[config.mk]
export PLATFORM = ihp-sg13g2
export DESIGN_NAME = mem_refill_arbiter
export DESIGN_NICKNAME = d
export VERILOG_FILES = /design/src/rtl/mem_pkg.sv /design/src/rtl/rr_arbiter.sv /design/src/rtl/mem_refill_arbiter.sv
export SDC_FILE = /design/constraint.sdc
export NUM_CORES = 1
export LEC_CHECK = 0
export ABC_AREA = 1
export BUFFER_PORTS_ARGS = -buffer_cell sg13g2_buf_4
export CAP_MARGIN = 25
export CORE_MARGIN = 17
export CORE_UTILIZATION = 51
export CTS_CLUSTER_DIAMETER = 150
export DETAILED_ROUTE_END_ITERATION = 10
export PLACE_DENSITY = 0.95
export SLEW_MARGIN = 40
export SYNTH_ARGS = -nofsm -noshare
export SYNTH_HDL_FRONTEND = slang
export SYNTH_SLANG_ARGS = --single-unit
[constraint.sdc]
create_clock -name clk_i -period 1.25 [get_ports clk_i]
set_input_delay 0.125 -clock clk_i [delete_from_list [all_inputs] [get_ports clk_i]]
set_output_delay 0.125 -clock clk_i [all_outputs]
set_load 0.01 [all_outputs]
[src/rtl/mem_pkg.sv]
// Shared memory-subsystem types: refill FSM states and the downstream beat width.
package mem_pkg;

    typedef enum logic [1:0] {
        IDLE,
        ISSUE,
        XFER
    } refill_state_t;

    localparam int MEM_BEAT_W = 64;

endpackage

[src/rtl/rr_arbiter.sv]
// Combinational round-robin arbiter: the first requester at or after ptr (wrapping) wins.
module rr_arbiter #(
    parameter int N     = 2,
    parameter int PTR_W = (N > 1) ? $clog2(N) : 1
) (
    input  logic [N-1:0]     req,
    input  logic [PTR_W-1:0] ptr,
    output logic [N-1:0]     grant
);

    // Scan from the farthest offset down so the nearest requester overwrites earlier hits.
    always_comb begin
        grant = '0;
        for (int off = N - 1; off >= 0; off--) begin
            if (req[(int'(ptr) + off) % N]) begin
                grant = '0;
                grant[(int'(ptr) + off) % N] = 1'b1;
            end
        end
    end

endmodule

[src/rtl/mem_refill_arbiter.sv]
// Shared L1 refill port: round-robin picks a missing cache, issues one line request,
// and streams the returned beats back with line-relative index and last marking.
module mem_refill_arbiter
    import mem_pkg::*;
#(
    parameter int N_REQ      = 2,
    parameter int LINE_BYTES = 64,
    parameter int WRAP_FIRST = 1,
    localparam int BEATS     = LINE_BYTES / 8,
    localparam int BEAT_W    = (BEATS > 1) ? $clog2(BEATS) : 1,
    localparam int ID_W      = (N_REQ > 1) ? $clog2(N_REQ) : 1
) (
    input  logic                  clk_i,
    input  logic                  reset_i,
    input  logic [N_REQ-1:0]      req_valid_i,
    input  logic [N_REQ*32-1:0]   req_addr_i,
    output logic [N_REQ-1:0]      req_ready_o,
    output logic                  mem_req_valid_o,
    output logic [31:0]           mem_req_addr_o,
    output logic [BEAT_W-1:0]     mem_req_beat_o,
    input  logic                  mem_req_ready_i,
    input  logic                  mem_rsp_valid_i,
    input  logic [MEM_BEAT_W-1:0] mem_rsp_data_i,
    output logic [N_REQ-1:0]      rsp_valid_o,
    output logic [MEM_BEAT_W-1:0] rsp_data_o,
    output logic [BEAT_W-1:0]     rsp_beat_o,
    output logic                  rsp_last_o
);

    localparam logic [BEAT_W-1:0] LAST_CNT  = BEAT_W'(BEATS - 1);
    localparam logic [31:0]       LINE_MASK = ~32'(LINE_BYTES - 1);

    refill_state_t state_q, state_d;

    logic [ID_W-1:0]       rr_ptr_q, req_id_q, win_id;
    logic [BEAT_W-1:0]     start_q, cnt_q, win_start;
    logic [31:0]           line_q, win_addr;
    logic [N_REQ-1:0]      grant;
    logic                  accept, issue_done, beat_cap, stray_rsp;

    logic [N_REQ-1:0]      vld_p1;
    logic [MEM_BEAT_W-1:0] rsp_data_p1;
    logic [BEAT_W-1:0]     rsp_beat_p1;
    logic                  rsp_last_p1;

    rr_arbiter #(
        .N     (N_REQ),
        .PTR_W (ID_W)
    ) u_arb (
        .req   (req_valid_i),
        .ptr   (rr_ptr_q),
        .grant (grant)
    );

    always_comb begin
        win_id = '0;
        for (int i = 0; i < N_REQ; i++) begin
            if (grant[i]) win_id = ID_W'(i);
        end
    end

    assign win_addr  = req_addr_i[32*int'(win_id) +: 32];
    assign win_start = (WRAP_FIRST != 0 && BEATS > 1) ? BEAT_W'(win_addr >> 3) : '0;

    // Grants are masked while reset is asserted so every output reads zero immediately.
    always_comb begin
        state_d     = state_q;
        accept      = 1'b0;
        issue_done  = 1'b0;
        beat_cap    = 1'b0;
        req_ready_o = '0;
        unique case (state_q)
            IDLE: begin
                if ((|grant) && reset_i) begin
                    accept      = 1'b1;
                    req_ready_o = grant;
                    state_d     = ISSUE;
                end
            end
            ISSUE: begin
                if (mem_req_ready_i) begin
                    issue_done = 1'b1;
                    state_d    = XFER;
                end
            end
            XFER: begin
                if (mem_rsp_valid_i) begin
                    beat_cap = 1'b1;
                    if (cnt_q == LAST_CNT) state_d = IDLE;
                end
            end
            default: state_d = IDLE;
        endcase
    end

    always_ff @(posedge clk_i or negedge reset_i) begin
        if (!reset_i) begin
            state_q  <= IDLE;
            rr_ptr_q <= '0;
            req_id_q <= '0;
            line_q   <= '0;
            start_q  <= '0;
            cnt_q    <= '0;
        end else begin
            state_q <= state_d;
            if (accept) begin
                req_id_q <= win_id;
                line_q   <= win_addr & LINE_MASK;
                start_q  <= win_start;
                rr_ptr_q <= (int'(win_id) == N_REQ - 1) ? '0 : win_id + ID_W'(1);
            end
            if (issue_done) begin
                cnt_q <= '0;
            end else if (beat_cap) begin
                cnt_q <= cnt_q + BEAT_W'(1);
            end
        end
    end

    assign mem_req_valid_o = (state_q == ISSUE);
    assign mem_req_addr_o  = line_q;
    assign mem_req_beat_o  = start_q;

    // Stage p1: captured memory beat, presented one cycle after it arrives.
    always_ff @(posedge clk_i or negedge reset_i) begin
        if (!reset_i) begin
            vld_p1      <= '0;
            rsp_data_p1 <= '0;
            rsp_beat_p1 <= '0;
            rsp_last_p1 <= 1'b0;
        end else begin
            vld_p1      <= beat_cap ? (N_REQ'(1) << req_id_q) : '0;
            rsp_last_p1 <= beat_cap && (cnt_q == LAST_CNT);
            if (beat_cap) begin
                rsp_data_p1 <= mem_rsp_data_i;
                rsp_beat_p1 <= start_q + cnt_q;
            end
        end
    end

    assign rsp_valid_o = vld_p1;
    assign rsp_data_o  = rsp_data_p1;
    assign rsp_beat_o  = rsp_beat_p1;
    assign rsp_last_o  = rsp_last_p1;

    assign stray_rsp = reset_i && mem_rsp_valid_i && (state_q != XFER);

    always @(posedge clk_i) begin
        assert (!stray_rsp) else $warning("mem_rsp_valid_i seen outside XFER, beat dropped");
    end

endmodule

# Word-level counts from Yosys, hierarchy flattened
# Index checks and enable logic that the tools add are counted.
[word_totals]
regBits = 106
in_bits = 134
memories = 0
romBits = 0
latch_bits = 0
out_inout_bits = 108
ram_bits = 0
[classes]
magnitude_cmp = 4
reduce_logical = 8
shift = 2
eq_ne = 7
bitwise = 1
n_mul = 0
muxes = 29
add_sub_neg = 4
div_mod_pow = 0
[op_table]
columns = ["operator", "count"]
rows = [
  ["$shiftx A64 B7 Y32", 1],
  ["$mux W2", 9],
  ["$mux W1", 15],
  ["$mux W3", 2],
  ["$ne A2 B2 Y1 const B", 3],
  ["$pmux W2 S3", 1],
  ["$logic_and A1 B1 Y1", 4],
  ["$reduce_and A4 Y1", 1],
  ["$add A3 B1 Y3 const B", 1],
  ["$add A3 B3 Y3", 1],
  ["$eq A3 B3 Y1 const B", 1],
  ["$lt A2 B3 Y1 const B", 1],
  ["$add A1 B1 Y1 const B", 2],
  ["$demux W1 S1", 2],
  ["$eq A2 B1 Y1 const B", 1],
  ["$eq A2 B2 Y1 const B", 1],
  ["$ge A2 B1 Y1 const B", 1],
  ["$logic_not A2 Y1", 1],
  ["$lt A1 B2 Y1 const B", 1],
  ["$ne A2 B1 Y1 const B", 1],
  ["$reduce_bool A2 Y1", 1],
  ["$reduce_or A2 Y1", 1],
  ["$shl A1 B1 Y2 const A", 1],
  ["$and A1 B1 Y1 const A", 1],
  ["$ge A1 B1 Y1 const B", 1],
]

# Longest topological paths before layout
# Gate-level depths: netlist of the first run.
[depth]
depth_word = 12
ltp_mapped = 8

# By module
# A second synthesis of the first run with hierarchy kept.
[hier_totals]
cells_unflattened = 378
hier_area_um2 = 8197.5
[by_module_without_submodules]
columns = ["mod", "n_inst", "cells_per_inst", "area_per_inst_um2", "seq_area_each_um2"]
rows = [
  ["mem_refill_arbiter", 1, 373, 8143.0, 5192.8],
  ["rr_arbiter", 1, 5, 54.4, 0.0],
]

# Worst setup path after synthesis of the first run
# Ideal clock, no wire load.
[synth_path]
path_type = "flip-flop to flip-flop"
from = "register state_q[1]"
to = "register cnt_q[2]"
path_stages_with_launch = 9
setup_slack_ns = 0.462
setup_ns = 0.119
synth_period_minus_slack_ns = 0.788
n_path_buf = 1
arrival_ns = 0.669
cell_sequence = "dfrbpq_1 > inv_4 > nor2_2 > nand2_2 > buf_8 > nor2_2 > nand3_1 > nand2_1 > nor2_1"
[synth_between]
elab_chain_len = 3
word_cells_on_any_way = 6
classes_between = "2 x eq/ne; 3 x mux; 1 x reduce/logical"
[synth_rtl]
columns = ["element", "line_no", "source"]
rows = [
  ["start: declaration", "mem_refill_arbiter.sv:33", "refill_state_t state_q, state_d;"],
  ["start signal: assignment", "mem_refill_arbiter.sv:105", "state_q <= state_d;"],
  ["$eq A2 B1 Y1 / $eq A2 B2 Y1 (equally long branches)", "mem_refill_arbiter.sv:72", "unique case (state_q)"],
  ["$mux W1", "mem_refill_arbiter.sv:72", ""],
  ["$mux W3 / $reduce_bool A2 Y1 (equally long branches)", "n/a", ""],
  ["end signal: assignment", "mem_refill_arbiter.sv:115", "cnt_q <= cnt_q + BEAT_W'(1);"],
  ["end: declaration", "mem_refill_arbiter.sv:36", "logic [BEAT_W-1:0] start_q, cnt_q, win_start;"],
]
# Several ways; a longest one is shown, not always the timed one.
# A chain may end at the register's enable or synchronous reset.

# Worst setup path after layout of the first run
[layout_path]
from = "register state_q[0]"
to = "output port req_ready_o[1]"
[layout_between]
elab_chain_len = 2
[layout_rtl]
columns = ["element", "line_no", "source"]
rows = [
  ["$logic_not A2 Y1", "mem_refill_arbiter.sv:72", ""],
  ["$mux W2", "mem_refill_arbiter.sv:72", ""],
  ["end: declaration", "mem_refill_arbiter.sv:17", "output logic [N_REQ-1:0] req_ready_o,"],
]
# No other way between the ends.

==> metrics.csv, run 1 <==
stage;metric;value;unit
floorplanning;io_pins;242;
logic_synthesis;muxShareOfSynthArea;0.140;
detailed_routing;drt-pass1-iter-count;5;
detailed_routing;drt-metal2-wl;12500;um
placement;port-buffer-count;229;
floorplanning;core_area;0.0158;mm^2
logic_synthesis;yosys.area_share.xor_xnor;0.00527;
floorplanning;fp.dieW;161;um
placement;dp_hpwl;16800;um
clock_tree;h-tree-depth;4;
cells_and_area;n_antenna_cell;0;
cells_and_area;area_delta_synth_final;61.3;%
timing;period_needed;1160;ps
power;powerDensity;1040;mW/mm^2
logic_synthesis;netlist_area;0.00827;mm^2
cells_and_area;fin_util;0.844;
setup_path;crit_type;reg2out;
setup_path;slowest_delay;200;ps
flow_run;maxCapViolations;0;
floorplanning;taps;0;
clock_tree;clkTransAtPathRegs;40;ps
logic_synthesis;ys_ff_latch;106;
logic_synthesis;synth.area.top_cells;dfrbpq_1, mux2_1, a21oi_1;
floorplanning;initial_core_util;0.523;
detailed_routing;vias;4193;
placement;placed_cells_incl_taps;631;
timing;tightest_slew;242;ps
detailed_routing;vias_per_cell;5.70;
power;p_leak;319;nW
logic_synthesis;synth.largest_area_cell;dfrbpq_1;
cells_and_area;nNetsFinal;866;
logic_synthesis;yosysTopAreaCellShare;0.628;
timing;whs;14.1;ps
cells_and_area;instances_no_fill;736;
logic_synthesis;synth_cell_types;21;
logic_synthesis;yosysWarnings;1;
placement;place_congestion;0.613;
timing;drv_fanout;1;
global_route;gr-usage-all-layers;0.123;
power;power.total;0.0139;W
logic_synthesis;synthSimpleGateAreaFrac;0.0853;
timing;hold_viol_final;0;
status;violations;max-fanout violations;
setup_path;crit_path_start_kind;flop;
global_route;grt_remaining_overflow;0;
status;status;complete, but fails checks;
global_route;grt_start_max_net_pins;17;
cells_and_area;drive_gt1_frac;0.359;
timing;setup_viol;0;
setup_path;arrival;1030;ps
power;vdd_drop_max;31.7;mV
hold_path;hold_class;in2reg;
timing;fmax;0.862;GHz
clock_tree;insertion_delay;330;ps
logic_synthesis;synth_compound_area_frac;0.0790;
logic_synthesis;synth_commonest_cells;dfrbpq_1, mux2_1, nand2_1, a21oi_1, o21ai_1;
logic_synthesis;synth_comb_area_leader;multiplexers;
clock_tree;cts_tree;built;
clock_tree;numCtsBuffers;17;
timing;fin_crit_sh;0.928;
clock_tree;clkSinkCount;106;
detailed_routing;drtAntennaViolNets;0;
clock_tree;clock_path_buffers;2;
floorplanning;die_y;161;um
setup_path;endpoint_kind;output pin;
detailed_routing;routed_wl;24200;um
timing;relSlewSlack;0.904;
timing;rsz0062_at_grt;false;
timing;finClkSkew;7.44;ps
global_route;grt_pass1_wl;35300;um
floorplanning;fp.dieArea;0.0260;mm^2
logic_synthesis;post-synth-top-count-cell;dfrbpq_1;
logic_synthesis;ys.flop_type;dfrbpq_1;
logic_synthesis;syn_inst;374;
logic_synthesis;ys_seq_area_frac;0.628;
global_route;antenna_found_initial;0;
detailed_routing;wl_metal4;597;um
clock_tree;clockRootBuffer;buf_4;
setup_path;cp_cell_sequence;nor3_2 -> o21ai_1 -> buf_2 -> nor2_1 -> buf_4;
detailed_routing;metal3WireLength;11100;um
detailed_routing;drt_iter0_drc;244;
timing;setup-tns-final;0;ps
setup_path;slowest_stage;dfrbpq_2;
setup_path;cp_max_fo;4;
global_route;grt_pass1_vias;4401;
timing;report.final.slew_viol_count;0;
detailed_routing;drc_errors;0;
setup_path;worstPathRequired;1120;ps
floorplanning;placementRows;33;
logic_synthesis;syn_area_per_cell;22.1;um^2
detailed_routing;detail_route.wl_per_cell;32.9;um
## per-layer routing
metal | GRT usage | share of wire
Metal5 | 0 | 0
Metal2 | 0.306 | 0.52
Metal3 | 0.196 | 0.46
Metal4 | 0.00488 | 0.025
## path summary, 6_finish.rpt
kind                                 from  depth (start not counted)  slack (ps)                 end
max                            state_q[0]                          5          90      req_ready_o[1]
min                        req_addr_i[19]                          3          10  mem_req_addr_o[19]
max reg2reg                    state_q[1]                          6         170      rsp_data_o[40]
min reg2reg                      req_id_q                          1         250      rsp_valid_o[0]
max in group asynchronous         reset_i                          4         530      rsp_data_o[44]
min in group asynchronous         reset_i                          2         120  mem_req_addr_o[30]
## timing repair
item	CTS	global route
hold buffers	75	2
pin swaps	0	1
cloned	0	0
setup endpoints to repair	2	2
hold endpoints to repair	77	2
setup buffers	2	3
gates resized for setup	4	2
## cells by family (layout without fill, tap and decap cells)
family,Yosys count,count (layout)
XOR/XNOR,3,3
AO/OA/AOI/OAI,72,72
multiplexers,64,64
other,1,6
flip-flops,106,106
AND/OR/NAND/NOR,87,87
buffers and inverters,41,398
## power breakdown
| part | switching [W] | total [W] | internal [W] |
|---|---|---|---|
| clock network | 0.000817 | 0.00180 | 0.000980 |
| registers | 0.000724 | 0.00751 | 0.00679 |
| logic | 0.00189 | 0.00458 | 0.00269 |
## flip-flops by register name (all words and copies together) (netlist names)
register / flops
rsp_last_o: 1
state_q: 2
req_id_q: 1
cnt_q: 3
rsp_beat_o: 3
rsp_data_o: 64
mem_req_addr_o: 26
mem_req_beat_o: 3
rsp_valid_o: 2
rr_ptr_q: 1
## per-stage QoR
| step | setup WS, ps | instance area (um^2) |
|---|---|---|
| 2_1_floorplan | 462 | 8310 |
| 3_3_place_gp | 222 | 11600 |
| 3_5_place_dp | 107 | 11600 |
| 4_1_cts | 17.0 | 13300 |
| 5_1_grt | 5.66 | 13300 |
| 6_report | 90.4 | 13300 |
## critical path, delay by kind of cell (launching register included)
family | cells | cell delay, ps
flip-flops | 1 | 200
AND/OR/NAND/NOR | 2 | 180
buffers and inverters | 2 | 230
AO/OA/AOI/OAI | 1 | 90
## layout by cell type (no fill, tap or decap)
| cell | netlist | routed |
|---|---|---|
| nor2_2 | 2 | 2 |
| inv_1 | 12 | 18 |
| dlygate4sd3_1 | 0 | 77 |
| nand2_2 | 1 | 2 |
| nand3_1 | 3 | 3 |
| mux2_1 | 64 | 64 |
| buf_2 | 6 | 7 |
| buf_1 | 6 | 47 |
| nand2b_1 | 1 | 1 |
| nor2_1 | 6 | 6 |
| xnor2_1 | 2 | 2 |
| nor2b_1 | 30 | 29 |
| nor2b_2 | 0 | 1 |
| a21oi_1 | 36 | 36 |
| o21ai_1 | 36 | 36 |
| buf_4 | 5 | 231 |
| nor3_2 | 0 | 1 |
| nand2_1 | 43 | 42 |
| inv_4 | 1 | 1 |
| buf_8 | 11 | 17 |
| tielo | 1 | 6 |
| xor2_1 | 1 | 1 |
| dfrbpq_1 | 106 | 104 |
| dfrbpq_2 | 0 | 2 |
## cell type report
type	count	area (um^2)
inverters	13	76.2
multi-input cells	226	2580
flip-flops and latches	106	5200
fillers	462	2460
clock inverters	6	32.7
repair buffers	362	5020
clock buffers	17	392
tie cells	6	43.5
(Power assumes the default switching activity.)
==> inputs of run 2 (changes only) <==
--- a/config.mk
+++ b/config.mk
@@ -8,11 +8,13 @@
 export ABC_AREA = 1
 export BUFFER_PORTS_ARGS = -buffer_cell sg13g2_buf_4
 export CAP_MARGIN = 25
+export CELL_PAD_IN_SITES_DETAIL_PLACEMENT = 1
+export CELL_PAD_IN_SITES_GLOBAL_PLACEMENT = 1
 export CORE_MARGIN = 17
-export CORE_UTILIZATION = 51
+export CORE_UTILIZATION = 40
 export CTS_CLUSTER_DIAMETER = 150
 export DETAILED_ROUTE_END_ITERATION = 10
-export PLACE_DENSITY = 0.95
+export PLACE_DENSITY_LB_ADDON = 0.1
 export SLEW_MARGIN = 40
 export SYNTH_ARGS = -nofsm -noshare
 export SYNTH_HDL_FRONTEND = slang
==> metrics.csv, run 2 (synthesis results as in run 1) <==
stage;metric;value;unit
detailed_routing;routed_wl;20500;um
detailed_routing;drc_errors;0;
detailed_routing;drt_iter0_drc;125;
setup_path;cp_cell_sequence;inv_1 -> nand2_1 -> nand2_2 -> buf_2 -> nor2b_2 -> buf_4;
floorplanning;io_pins;242;
clock_tree;insertion_delay;290;ps
setup_path;cp-startpoint;rr_ptr_q;
power;vdd_drop_max;10.3;mV
clock_tree;clock_path_buffers;2;
timing;finClkSkew;2.81;ps
setup_path;cp_max_fo;6;
setup_path;endpoint_kind;output pin;
clock_tree;clkSinkCount;106;
cells_and_area;area_delta_synth_final;53.3;%
setup_path;crit_type;reg2out;
timing;fmax;0.875;GHz
clock_tree;numCtsBuffers;17;
cells_and_area;nNetsFinal;804;
detailed_routing;wl_metal4;183;um
power;p_leak;526;nW
timing;timing.final.ws_setup;108;ps
detailed_routing;drt-pass1-iter-count;4;
placement;place_congestion;0.570;
cells_and_area;seq_area;0.00519;mm^2
placement;port-buffer-count;229;
setup_path;slowest_stage;dfrbpq_1;
detailed_routing;metal3WireLength;9220;um
timing;setup_viol;0;
setup_path;r2r_start;state_q[1];
global_route;grt_remaining_overflow;0;
floorplanning;placementRows;37;
timing;tightest_slew;238;ps
setup_path;cp_num_buf_inv;3;
timing;setup-tns-final;0;ps
floorplanning;die_y;178;um
flow_run;maxCapViolations;0;
status;status;complete, but fails checks;
global_route;antenna_found_initial;0;
hold_path;min_from;mem_rsp_data_i[4];
setup_path;crit_path_start_kind;flop;
clock_tree;clockRootBuffer;buf_8;
global_route;grt_start_max_net_pins;17;
cells_and_area;multi_input_area;0.00257;mm^2
global_route;gr-usage-all-layers;0.0866;
timing;period_needed;1140;ps
clock_tree;post-cts-setup-buffers;0;
setup_path;arrival;1020;ps
timing;relSlewSlack;0.905;
status;violations;max-fanout violations;
clock_tree;cts_tree;built;
hold_path;hold_class;in2reg;
detailed_routing;vias_per_cell;5.26;
placement;dpl_worst_slack;135;ps
detailed_routing;detail_route.wl_per_cell;30.5;um
clock_tree;clkTransAtPathRegs;30;ps
detailed_routing;vias;3546;
cells_and_area;largest_reg_flops;64;
placement;dp_hpwl;17000;um
placement;placed_cells_incl_taps;635;
floorplanning;core_area;0.0200;mm^2
cells_and_area;instances_no_fill;674;
floorplanning;initial_core_util;0.413;
clock_tree;h-tree-depth;4;
cells_and_area;final_common_cell;buf_4;
cells_and_area;fin_util;0.634;
global_route;grt_pass1_wl;30100;um
global_route;grt_pass1_vias;4036;
setup_path;slowest_delay;170;ps
timing;fin_crit_sh;0.914;
cells_and_area;final_cell_mix;buf_4, dfrbpq_1, mux2_1;
floorplanning;fp.dieW;178;um
timing;drv_fanout;1;
timing;hold_viol_final;0;
setup_path;worstPathRequired;1120;ps
cells_and_area;drive_gt1_frac;0.389;
floorplanning;taps;0;
detailed_routing;drtAntennaViolNets;0;
floorplanning;fp.dieArea;0.0316;mm^2
cells_and_area;fillCellCount;1162;
setup_path;crit_family;buffers and inverters;
power;powerDensity;1150;mW/mm^2
timing;report.final.slew_viol_count;0;
timing;rsz0062_at_grt;false;
cells_and_area;n_antenna_cell;0;
detailed_routing;drt-metal2-wl;11100;um
## run 2: cell types whose count changed in the layout (fill, tap and decap cells not counted), sizes merged
cell | previous run | this run
buf | 302 | 301
dlygate4sd3 | 77 | 16
## run 2: worst register-to-register path, stage by stage (launching register included)
cell	delay [ps]
dfrbpq_1	210
inv_4	40
nor2_2	60
nand2_2	110
buf_1	190
buf_1	210
mux2_1	170
## run 2: metal layers
metal / GRT usage / share of wire / vias up
Metal3: 0.139 / 0.45 / 26
Metal4: 0 / 0.0089 / 0
Metal2: 0.215 / 0.54 / 1585
Metal5: 0 / 0 / -
Metal1: - / - / 1935
## run 2: layout make-up
cell class	count	area share
inverter	13	0.00601
sequential	106	0.410
clock inverter	6	0.00258
tie	6	0.00343
timing repair buffer	300	0.316
multi-input combinational	226	0.203
clock buffer	17	0.0591
## run 2: repair_timing
action	in CTS	in global routing
hold endpoints to repair	1	15
hold buffers	1	15
gates resized for setup	0	3
endpoints found under the setup margin	0	2
## run 2: worst paths after layout
path | cells after the start | slack [ps] | endpoint
worst max-delay path | 6 | 110 | req_ready_o[0]
worst min-delay path | 2 | 20 | rsp_data_o[4]
worst max register to register | 6 | 140 | rsp_data_o[33]
worst min register to register | 1 | 270 | rsp_valid_o[0]
max in group asynchronous | 4 | 480 | rsp_data_o[47]
min in group asynchronous | 1 | 40 | rsp_data_o[14]
## run 2: report_power, final
| part | switching, W | internal [W] |
|---|---|---|
| logic | 0.00168 | 0.00258 |
| clock network | 0.000970 | 0.00193 |
| registers | 0.000617 | 0.00679 |
| total | 0.00326 | 0.0113 |
## run 2: through the flow
step	area (um^2)	hold WS [ps]	total power, W
final	12700	22.5	0.0146
after global placement	11600	239	0.0116
after CTS	12400	0.744	0.0147
after floorplan	8310	206	0.00917
after global routing	12700	0.187	0.0153
after detailed placement	11600	253	0.0117
==> inputs of run 3 (changes only) <==
==> constraint.sdc (replaced) <==
create_clock -name clk_i -period 1.4 [get_ports clk_i]
set_input_delay 0.14 -clock clk_i [delete_from_list [all_inputs] [get_ports clk_i]]
set_output_delay 0.14 -clock clk_i [all_outputs]
set_load 0.01 [all_outputs]
==> metrics.csv, run 3 (synthesis results as in run 1) <==
stage;metric;value;unit
status;status;complete, but fails checks;
status;violations;max-fanout violations;
global_route;grt_pass1_vias;3968;
detailed_routing;wl_metal4;95;um
global_route;gr-usage-all-layers;0.0861;
timing;hold_viol_final;0;
floorplanning;fp.dieW;178;um
setup_path;crit_type;reg2out;
global_route;grt_pass1_wl;30100;um
timing;finClkSkew;13.4;ps
timing;fin_crit_sh;0.907;
global_route;grt_remaining_overflow;0;
floorplanning;fp.dieArea;0.0316;mm^2
clock_tree;clock_path_buffers;2;
detailed_routing;drtAntennaViolNets;0;
detailed_routing;metal3WireLength;9270;um
placement;port-buffer-count;229;
detailed_routing;drt_iter0_drc;115;
clock_tree;insertion_delay;300;ps
detailed_routing;vias_per_cell;5.34;
timing;setup_viol;0;
setup_path;cp-startpoint;state_q[1];
hold_path;hold_class;in2reg;
setup_path;r2r_slack;250;ps
setup_path;r2r-end;mem_req_addr_o[14];
cells_and_area;drive_gt1_frac;0.394;
floorplanning;initial_core_util;0.413;
cells_and_area;final_common_cell;buf_4;
floorplanning;die_y;178;um
timing;period_needed;1270;ps
detailed_routing;drc_errors;0;
flow_run;maxCapViolations;0;
timing;tightest_slew;280;ps
timing;relSlewSlack;0.889;
clock_tree;cts_tree;built;
floorplanning;io_pins;242;
clock_tree;numCtsBuffers;17;
power;p_leak;532;nW
timing;rsz0062_at_grt;false;
detailed_routing;drt-pass1-iter-count;4;
timing;setup-tns-final;0;ps
cells_and_area;largest_reg_flops;64;
detailed_routing;routed_wl;20400;um
power;powerDensity;1040;mW/mm^2
global_route;grt_start_max_net_pins;17;
cells_and_area;n_antenna_cell;0;
setup_path;arrival;1130;ps
clock_tree;h-tree-depth;4;
setup_path;crit_path_start_kind;flop;
floorplanning;core_area;0.0200;mm^2
cells_and_area;nNetsFinal;788;
timing;drv_fanout;1;
clock_tree;clockRootBuffer;buf_8;
detailed_routing;drt-metal2-wl;11000;um
placement;dp_hpwl;16600;um
clock_tree;clkTransAtPathRegs;30;ps
cells_and_area;final_cell_mix;buf_4, dfrbpq_1, mux2_1;
setup_path;endpoint_kind;output pin;
clock_tree;clkSinkCount;106;
setup_path;cp_max_fo;7;
global_route;antenna_found_initial;0;
floorplanning;taps;0;
timing;whs;19.0;ps
setup_path;cp-endpoint;req_ready_o[1];
timing;fmax;0.788;GHz
power;power.total;0.0130;W
cells_and_area;area_delta_synth_final;50.7;%
timing;report.final.slew_viol_count;0;
power;vdd_drop_max;12.3;mV
detailed_routing;vias;3516;
placement;place_congestion;0.575;
setup_path;r2r_cells;8;
setup_path;r2r_start;rr_ptr_q;
floorplanning;placementRows;37;
detailed_routing;detail_route.wl_per_cell;31.0;um
setup_path;worstPathRequired;1260;ps
## run 3: power breakdown
group	internal (W)	switching, W	total, W
registers	0.00607	0.000551	0.00662
logic	0.00228	0.00147	0.00375
clock network	0.00172	0.000877	0.00260
## run 3: metal layers
layer / up-vias / track usage / part of all wire
Metal1: 1892 / - / -
Metal2: 1608 / 0.213 / 0.54
Metal3: 16 / 0.139 / 0.45
Metal4: 0 / 0 / 0.0047
Metal5: - / 0 / 0
## run 3: worst max-delay path, cell delays in order, from the launching register on
cell and delay, ps:
dfrbpq_1 200, nor3_1 120, o21ai_1 120, buf_1 160, nor2_1 100, buf_4 130
## run 3: layout make-up
class / instances / area [um^2]
inverter: 13 / 76.2
clock buffer: 17 / 749
multi-input combinational: 226 / 2560
sequential: 106 / 5190
clock inverter: 6 / 32.7
tie: 6 / 43.5
fill: 1198 / 7540
timing repair buffer: 284 / 3800
## run 3: how the worst min path moves through the flow
stage                       startpoint             end  slack [ps]  cells after the start
floorplan              mem_req_ready_i      state_q[0]         220                      1
global placement              req_id_q  rsp_valid_o[0]         240                      1
detailed placement            req_id_q  rsp_valid_o[0]         240                      1
CTS                    mem_req_ready_i      state_q[0]           7                      2
global route        mem_rsp_data_i[23]  rsp_data_o[23]         0.6                      2
finish                 mem_req_ready_i      state_q[0]          20                      2
## run 3: metrics by stage
stage,worst slack [ps],util,cells,cell area [um^2]
2_1_floorplan,612,-,379,8310
3_5_place_dp,225,0.580,630,11600
5_1_grt,2.93,0.623,658,12500
3_3_place_gp,257,0.580,630,11600
6_report,131,0.623,658,12500
4_1_cts,103,0.619,653,12400
## run 3: timing repair
item / CTS / global route
hold buffers: 0 / 5
endpoints found under the hold margin: 0 / 5
setup buffers: 0 / 0
gates resized for setup: 0 / 0
